$ cat config.mk
export PLATFORM = asap7
export DESIGN_NAME = div_unit
export DESIGN_NICKNAME = d
export VERILOG_FILES = /design/src/rtl/div_unit_pkg.sv /design/src/rtl/div_unit_step.sv /design/src/rtl/div_unit.sv
export SDC_FILE = /design/constraint.sdc
export NUM_CORES = 1
export LEC_CHECK = 0
export BUFFER_PORTS_ARGS = -buffer_cell BUFx4_ASAP7_75t_R
export CAP_MARGIN = 5
export CORE_MARGIN = 1.2
export CORE_UTILIZATION = 60
export CORNER = TC
export CTS_CLUSTER_SIZE = 30
export DETAILED_ROUTE_END_ITERATION = 8
export PLACE_DENSITY = 0.92
export SYNTH_ARGS = -nofsm -noshare
export SYNTH_HDL_FRONTEND = slang
export SYNTH_SLANG_ARGS = --single-unit
export TNS_END_PERCENT = 100
$ cat constraint.sdc
# times in ps, capacitances in fF
create_clock -name clk -period 900 [get_ports clk]
set_clock_uncertainty 5 [all_clocks]
set_input_delay 180 -clock clk [delete_from_list [all_inputs] [get_ports clk]]
set_output_delay 180 -clock clk [all_outputs]
set_load 0.5 [all_outputs]
$ cat src/rtl/div_unit_pkg.sv
// ---------------------------------------------------------------------------
// div_unit_pkg
// Shared types for the iterative integer divider.
//   div_op_t    : funct3[1:0] encoding of DIV / DIVU / REM / REMU
//   div_state_t : divider control states
// ---------------------------------------------------------------------------
package div_unit_pkg;

    typedef enum logic [1:0] {
        DIV_OP  = 2'b00,
        DIVU_OP = 2'b01,
        REM_OP  = 2'b10,
        REMU_OP = 2'b11
    } div_op_t;

    typedef enum logic [1:0] {
        IDLE = 2'd0,
        BUSY = 2'd1,
        DONE = 2'd2
    } div_state_t;

    // Bit 0 of the encoding marks the unsigned flavours.
    function automatic logic op_is_signed(div_op_t op);
        return (op == DIV_OP) || (op == REM_OP);
    endfunction

    // Bit 1 of the encoding selects the remainder as the result.
    function automatic logic op_is_rem(div_op_t op);
        return (op == REM_OP) || (op == REMU_OP);
    endfunction

endpackage

$ cat src/rtl/div_unit_step.sv
// ---------------------------------------------------------------------------
// div_step
// One combinational radix-2 restoring division step.
//   rem_in       : partial remainder, always < divisor
//   divisor      : unsigned divisor magnitude
//   dividend_bit : next dividend bit shifted into the remainder
//   rem_out      : partial remainder after the step
//   q_bit        : quotient bit produced by the step
// ---------------------------------------------------------------------------
module div_step #(
    parameter int XLEN = 32
) (
    input  logic [XLEN-1:0] rem_in,
    input  logic [XLEN-1:0] divisor,
    input  logic            dividend_bit,
    output logic [XLEN-1:0] rem_out,
    output logic            q_bit
);

    logic [XLEN:0] shifted;
    logic [XLEN:0] trial;

    assign shifted = {rem_in, dividend_bit};
    assign trial   = shifted - {1'b0, divisor};

    // XLEN+1 bits suffice: since rem_in < divisor, a set shifted MSB always
    // means the trial is non-negative, otherwise trial MSB is a true sign.
    assign q_bit   = shifted[XLEN] | ~trial[XLEN];
    assign rem_out = q_bit ? trial[XLEN-1:0] : shifted[XLEN-1:0];

endmodule

$ cat src/rtl/div_unit.sv
// ---------------------------------------------------------------------------
// div_unit
// Iterative integer divider (DIV/DIVU/REM/REMU) retiring BITS_PER_CYCLE
// quotient bits per clock, with divide-by-zero and signed-overflow shortcuts.
//   clk, reset      : clock, asynchronous active-high reset
//   flush_i         : kill any in-flight or pending operation
//   req_v_i/ready_o : request handshake (op_i, tag_i, rs1_data_i, rs2_data_i)
//   busy_o          : unit is not idle
//   resp_v_o/ready_i: response handshake (resp_tag_o, resp_data_o)
// ---------------------------------------------------------------------------
module div_unit
    import div_unit_pkg::*;
#(
    parameter int XLEN           = 32,
    parameter int BITS_PER_CYCLE = 1,
    parameter int TAG_W          = 5
) (
    input  logic             clk,
    input  logic             reset,
    input  logic             flush_i,
    input  logic             req_v_i,
    output logic             req_ready_o,
    input  logic [1:0]       op_i,
    input  logic [TAG_W-1:0] tag_i,
    input  logic [XLEN-1:0]  rs1_data_i,
    input  logic [XLEN-1:0]  rs2_data_i,
    output logic             busy_o,
    output logic             resp_v_o,
    input  logic             resp_ready_i,
    output logic [TAG_W-1:0] resp_tag_o,
    output logic [XLEN-1:0]  resp_data_o
);

    localparam int STEPS = XLEN / BITS_PER_CYCLE;
    localparam int CNT_W = $clog2(STEPS + 1);

    div_state_t       state, state_next;
    div_op_t          op;
    logic             rem_sel_q, q_neg_q, r_neg_q;
    logic [XLEN-1:0]  dividend_q, divisor_q, rem_q, data_q;
    logic [CNT_W-1:0] count_q;
    logic [TAG_W-1:0] tag_q;

    // Request decode
    logic            accept, signed_req, rs1_neg, rs2_neg;
    logic            div_zero, overflow, special;
    logic [XLEN-1:0] special_data;

    assign op          = div_op_t'(op_i);
    assign req_ready_o = (state == IDLE) && !flush_i;
    assign accept      = req_v_i && req_ready_o;
    assign signed_req  = op_is_signed(op);
    assign rs1_neg     = signed_req && rs1_data_i[XLEN-1];
    assign rs2_neg     = signed_req && rs2_data_i[XLEN-1];
    assign div_zero    = (rs2_data_i == '0);
    assign overflow    = signed_req && (rs1_data_i == {1'b1, {(XLEN-1){1'b0}}})
                         && (rs2_data_i == '1);
    assign special     = div_zero || overflow;

    always_comb begin
        if (op_is_rem(op)) special_data = div_zero ? rs1_data_i : '0;
        else               special_data = div_zero ? '1 : rs1_data_i;
    end

    // Chain of restoring steps; the dividend register doubles as the
    // quotient register, quotient bits entering as dividend bits leave.
    logic [BITS_PER_CYCLE:0][XLEN-1:0] rem_chain;
    logic [BITS_PER_CYCLE-1:0]         q_bits;
    logic [XLEN-1:0]                   quot_next, rem_next, q_final, r_final;

    assign rem_chain[0] = rem_q;

    for (genvar k = 0; k < BITS_PER_CYCLE; k++) begin : g_step
        div_step #(.XLEN(XLEN)) u_step (
            .rem_in       (rem_chain[k]),
            .divisor      (divisor_q),
            .dividend_bit (dividend_q[XLEN-1-k]),
            .rem_out      (rem_chain[k+1]),
            .q_bit        (q_bits[BITS_PER_CYCLE-1-k])
        );
    end

    assign quot_next = {dividend_q[XLEN-BITS_PER_CYCLE-1:0], q_bits};
    assign rem_next  = rem_chain[BITS_PER_CYCLE];
    assign q_final   = q_neg_q ? -quot_next : quot_next;
    assign r_final   = r_neg_q ? -rem_next  : rem_next;

    // Control FSM
    always_ff @(posedge clk or posedge reset) begin
        // NOTE: clocked state uses <= so every register samples pre-edge values.
        if (reset) state <= IDLE;
        else       state <= state_next;
    end

    always_comb begin
        // NOTE: default first so no path leaves state_next unassigned (no latch).
        state_next = state;
        unique case (state)
            IDLE:    if (accept) state_next = special ? DONE : BUSY;
            BUSY:    if (count_q == CNT_W'(1)) state_next = DONE;
            DONE:    if (resp_ready_i) state_next = IDLE;
            default: state_next = IDLE;
        endcase
        // Flush wins over arriving requests and response handshakes.
        if (flush_i) state_next = IDLE;
    end

    // Datapath
    always_ff @(posedge clk or posedge reset) begin
        if (reset) begin
            rem_sel_q  <= 1'b0;
            q_neg_q    <= 1'b0;
            r_neg_q    <= 1'b0;
            dividend_q <= '0;
            divisor_q  <= '0;
            rem_q      <= '0;
            data_q     <= '0;
            count_q    <= '0;
            tag_q      <= '0;
        end else if (flush_i) begin
            count_q <= '0;
        end else if (accept) begin
            rem_sel_q  <= op_is_rem(op);
            q_neg_q    <= rs1_neg ^ rs2_neg;
            r_neg_q    <= rs1_neg;
            tag_q      <= tag_i;
            dividend_q <= rs1_neg ? -rs1_data_i : rs1_data_i;
            divisor_q  <= rs2_neg ? -rs2_data_i : rs2_data_i;
            rem_q      <= '0;
            count_q    <= special ? '0 : CNT_W'(STEPS);
            if (special) data_q <= special_data;
        end else if (state == BUSY) begin
            dividend_q <= quot_next;
            rem_q      <= rem_next;
            count_q    <= count_q - CNT_W'(1);
            if (count_q == CNT_W'(1)) data_q <= rem_sel_q ? r_final : q_final;
        end
    end

    assign busy_o      = (state != IDLE);
    assign resp_v_o    = (state == DONE);
    assign resp_tag_o  = tag_q;
    assign resp_data_o = data_q;

endmodule

; ---- Word level (Yosys, flattened, before mapping)
; Index checks and enable logic that the tools add are counted.
[word_totals]
reg_bits = 144
inputBits = 76
output_inout_bits = 40
wordCells = 79
[op_classes]
addsub = 6
eq_ne = 11
n_mux = 27
n_bitwise = 4
n_reduce_logical = 21
[ops]
columns = cell, n
row1 = $mux W32, 17
row2 = $neg A32 Y32, 4
row3 = $eq A32 B32 Y1 const B, 2
row4 = $sub A33 B32 Y33, 1
row5 = $logic_not A32 Y1, 1
row6 = $mux W6, 4
row7 = $mux W2, 5
row8 = $eq A2 B2 Y1 const B, 3
row9 = $eq A6 B1 Y1 const B, 1
row10 = $logic_and A1 B1 Y1, 6
row11 = $ne A3 B3 Y1 const B, 2
row12 = $pmux W2 S3, 1
row13 = $reduce_bool A2 Y1, 3
row14 = $sub A6 B1 Y6 const B, 1
row15 = $logic_not A2 Y1, 2
row16 = $reduce_and A2 Y1, 2
row17 = $reduce_and A4 Y1, 1
row18 = $logic_or A1 B1 Y1, 3
row19 = $ne A3 B2 Y1 const B, 1
row20 = $reduce_and A3 Y1, 1
row21 = $reduce_bool A3 Y1, 1
row22 = $eq A2 B1 Y1 const B, 1
row23 = $ne A2 B1 Y1 const B, 1
row24 = $not A1 Y1, 2
row25 = 3 further kinds, 3

; ---- Depth between registers and ports, before layout
[depth]
depth_word = 10
depth_mapped = 18
mapped_depth_nobuf = 15

; ---- Hierarchy
; From an unflattened synthesis, not the netlist that was laid out.
[unflattened]
hier_cells = 1628
hier_area_um2 = 208.858
[modules_own_cells]
columns = mod, instances, cells_each, area_per_inst_um2, seq_area_each_um2
row1 = div_unit, 1, 1156, 157.158, 54.588
row2 = div_step, 1, 472, 51.701, 0.000

; ---- Least setup slack after synthesis
; Ideal clock, no wire load.
[synth_timing]
kind = input to register
startpoint = input port rs2_data_i[4]
endpoint = register data_q[31] (netlist: resp_data_o[31])
setup_time_ps = 27.8
arrival_time_ps = 717.5
t_required_ps = 867.2
path_slack_ps = 149.7
stages = 15
path_buffers = 4
cell_sequence = OR5x1 > OR5x1 > OR4x1 > OR2x2 > OR3x1 > OR4x1 > BUFx2 > OR3x1 > BUFx3 > OA211x2 > OR3x1 > BUFx3 > BUFx3 > OA33x2 > NAND3x1
[synth_via]
elab_chain_len = 5
word_cells_on_any_way = 11
cone_classes = eq/ne (2) / mux (5) / reduce/logical (4)
[synth_rtl]
columns = element, line
row1 = from (decl), div_unit.sv:26  ; input logic [XLEN-1:0] rs2_data_i,
row2 = $eq A32 B32 Y1 or $logic_not A32 Y1 (tied branches), "div_unit.sv:57, div_unit.sv:55"
row3 = "$logic_and A1 B1 Y1, or another cell as far along", div_unit.sv:57  ; && (rs2_data_i == '1);
row4 = $logic_or A1 B1 Y1 or $mux W32 (tied branches), "div_unit.sv:58, div_unit.sv:61"
row5 = $ne A2 B1 Y1 (no source line) or $mux W32 (tied branches), --
row6 = $reduce_and A4 Y1 (no source line) or $mux W32 (tied branches), --
row7 = to (signal assigned), div_unit.sv:131  ; if (special) data_q <= special_data;
row8 = to (signal assigned), div_unit.sv:136  ; if (count_q == CNT_W'(1)) data_q <= rem_sel_q ? r_final : q_final;
row9 = to (decl), div_unit.sv:40  ; logic [XLEN-1:0] dividend_q, divisor_q, rem_q, data_q;
; Parallel ways exist; a longest one is shown, timed or not. The select of a mux whose other input is x is not followed.
; A chain may end at the register's enable or synchronous reset.

; ---- Worst setup path after layout
[layout_timing]
startpoint = input port rs1_data_i[3]
endpoint = register data_q[28] (netlist: resp_data_o[28])
[layout_via]
elab_chain_len = 6
[layout_rtl]
columns = element, line
row1 = from (decl), div_unit.sv:25  ; input logic [XLEN-1:0] rs1_data_i,
row2 = $eq A32 B32 Y1, div_unit.sv:56  ; assign overflow = signed_req && (rs1_data_i == {1'b1, {(XLEN-1){1'b0}}})
row3 = $logic_and A1 B1 Y1, div_unit.sv:56
row4 = $logic_and A1 B1 Y1, div_unit.sv:57
row5 = $logic_or A1 B1 Y1, div_unit.sv:58  ; assign special = div_zero || overflow;
row6 = $ne A2 B1 Y1 (no source line), --
row7 = $reduce_and A4 Y1 (no source line), --
; No other way between the ends.

==> results.sh <==
export IMPL_status="finished, violations left"
export IMPL_violations="slew limit"
export IMPL_cts_tree="done"
export IMPL_clockBufferDepth=2
export IMPL_grt_pass1_wl_um=7730
export IMPL_fillers=1614
export IMPL_grt_usage_pct=13.7
export IMPL_hpwl_um=3820
export IMPL_netlist_area_um2=206
export IMPL_tns_ps=0
export IMPL_firstDrtPassIters=4
export IMPL_drive_above_1_share_pct=38.3
export IMPL_max_slew_margin_rel_pct=-0.303
export IMPL_leakage_nw=181
export IMPL_cts_resized=0
export IMPL_rsz0062_at_grt="false"
export IMPL_drc=0
export IMPL_cts_buffers=17
export IMPL_regToRegSetupSlack_ps=157
export IMPL_fp_row_count=68
export IMPL_min_delay_path_class="flip-flop to flip-flop"
export IMPL_ctsHoldBuffers=0
export IMPL_die_h_um=20.9
export IMPL_gp_congestion=0.628
export IMPL_layout_setup_ws_ps=153
export IMPL_start_kind="input port"
export IMPL_fp_dieArea_um2=438
export IMPL_drv_slew=4
export IMPL_drv_cap=0
export IMPL_syn2layout_area_growth_pct=10.3
export IMPL_path_clk_slew_ps=16
export IMPL_final_cell_mix="DFFASRHQNx1, TIEHIx1, AO21x1, INVx1, XNOR2x2"
export IMPL_arrival_ps=813
export IMPL_peakVddDrop_uv=1690
export IMPL_drt_iter0_markers=595
export IMPL_start_util_pct=60.8
export IMPL_cp_max_fo=23
export IMPL_antenna_cells=0
export IMPL_total_power_w=0.00102
export IMPL_grt_overflow=0
export IMPL_dieWidth_um=20.9
export IMPL_finalSetupViolCount=0
export IMPL_ios=116
export IMPL_worst_setup_path_type="input port to flip-flop"
export IMPL_antenna_left=0
export IMPL_yosysUniqueCellTypes=40
export IMPL_core_um2=339
export IMPL_crit_path_end_kind="flip-flop"
export IMPL_syn_area_per_cell_um2=0.129
export IMPL_synth_cells=1601
export IMPL_vias=16915
export IMPL_fmax_ghz=1.34
export IMPL_wl_per_cell_um=2.62
export IMPL_clock_sinks=144
export IMPL_yosysSeqAreaShare_pct=26.5
export IMPL_ctsRootBufferMaster="BUFx4"
export IMPL_yosysWarnings=1
export IMPL_synthFlopType="DFFASRHQNx1"
export IMPL_ys_async_sr_fraction_pct=100
export IMPL_place_ws_ps=78.8
export IMPL_ys_seq_elements=144
export IMPL_htree_num_levels=4
export IMPL_final_hold_violation_count=0
export IMPL_finalWirelength_um=5090
export IMPL_grt_pass1_vias=14897
export IMPL_clk_latency_ps=90
export IMPL_port_buffers=115
export IMPL_fin_nets=1868
export IMPL_post_cts_repair_setup_buffers=0
export IMPL_cp_required_ps=966
export IMPL_viasPerCell=8.72
export IMPL_power_density_nw_per_um2=4490
export IMPL_min_period_over_period_pct=83.0
export IMPL_grt_max_degree=94
export IMPL_fin_crit_ps=747
export IMPL_tightest_slew_ps=321
==> power by group <==
group	internal [W]	switching [W]
clock network	0.000107	0.0000796
registers	0.000234	0.0000624
logic	0.000285	0.000255
total	0.000625	0.000397
==> final cells by class <==
class	instances	area [µm²]	area share [%]
tie cells	144	6.30	2.77
repair buffers	134	13.6	5.99
clock buffers	24	4.58	2.01
multi-input cells	1229	139	60.9
flip-flops and latches	144	54.6	24.0
clock inverters	7	0.569	0.250
well taps	136	3.97	1.74
inverters	121	5.34	2.35
==> layer usage <==
metal | GRT usage [%] | part of all wire (%) | routed length, µm
M7 | 0 | 0 | 0
M6 | 0 | 0 | 0
M5 | 2.58 | 2.5 | 127
M4 | 3.36 | 14 | 724
M3 | 30.4 | 54 | 2730
M2 | 29.8 | 30 | 1510
==> worst max-delay path: stages <==
cell	delay, ps
BUFx4	25
OR5x1	59
OR5x1	58
OR5x1	62
OR4x1	52
OR4x1	52
OR4x1	45
OR5x1	56
OA211x2	42
NOR3x1	24
BUFx3	47
AND2x2	35
OA21x2	22
AND4x1	34
AOI211x1	11
==> registers in the layout (all words and copies together) (netlist names) <==
name         count
dividend_q      32
divisor_q       32
rem_q           32
resp_data_o     32
count_q          6
resp_tag_o       5
state            2
q_neg_q          1
r_neg_q          1
rem_sel_q        1
==> worst paths after layout <==
check                                            start                          end  cells past startpoint
max                                      rs1_data_i[3]  resp_data_o[28]$_DFFE_PP0P_                     15
min                        resp_data_o[22]$_DFFE_PP0P_  resp_data_o[22]$_DFFE_PP0P_                      1
max reg2reg                   divisor_q[0]$_DFFE_PP0P_  resp_data_o[19]$_DFFE_PP0P_                     16
min reg2reg                resp_data_o[22]$_DFFE_PP0P_  resp_data_o[22]$_DFFE_PP0P_                      1
max in group asynchronous                        reset  resp_data_o[24]$_DFFE_PP0P_                      3
min in group asynchronous                        reset    divisor_q[26]$_DFFE_PP0P_                      2
==> kinds of logic (layout without fill, tap and decap cells) <==
group | after synthesis | count (layout) | synth area share (%)
AO/OA/AOI/OAI | 540 | 540 | 30.2
XOR/XNOR | 164 | 164 | 12.8
adder cells (fa/ha/maj) | 36 | 36 | 2.33
buffers and inverters | 227 | 286 | 6.34
flip-flops | 144 | 144 | 26.5
other | 1 | 144 | 0.0212
AND/OR/NAND/NOR | 489 | 489 | 21.9
==> cell usage after synthesis (2+ instances only) <==
master	instances	share of area, %
DFFASRHQNx1	144	26
AO21x1	140	5.9
INVx1	121	2.6
XNOR2x2	120	9.3
OA21x2	116	5.7
AND2x2	113	4.8
BUFx2	102	3.6
AND3x1	86	3.6
NAND2x1	84	3.6
OR3x1	73	3.1
OAI21x1	63	3.6
OA211x2	45	2.5
XOR2x2	44	3.4
AO221x1	42	3.0
MAJx2	35	2.2
OR2x2	30	1.3
AND4x1	29	1.4
OAI22x1	28	2.0
AO32x1	25	1.4
NOR2x1	24	1.0
AO22x1	22	1.4
AOI21x1	19	1.1
OR4x1	15	0.74
AND5x1	10	0.57
AOI211x1	10	0.85
OR5x1	10	0.57
AO31x2	8	0.90
NOR3x1	8	0.62
NAND3x1	7	0.54
OA22x2	5	0.35
AOI221x1	4	0.40
AOI22x1	4	0.28
BUFx3	4	0.17
OA222x2	3	0.25
OA31x2	2	0.21
OA33x2	2	0.14
==> per-stage QoR <==
stage	hold WS, ps	cells	instance area [µm²]	utilization, %
final	53.1	1939	227	67.1
after global routing	55.0	1939	227	67.1
after CTS	52.8	1939	227	67.1
after detailed placement	53.2	1908	222	65.6
after global placement	52.3	1908	222	65.6
after floorplan	49.8	1744	212	-
(Power assumes the default switching activity.)
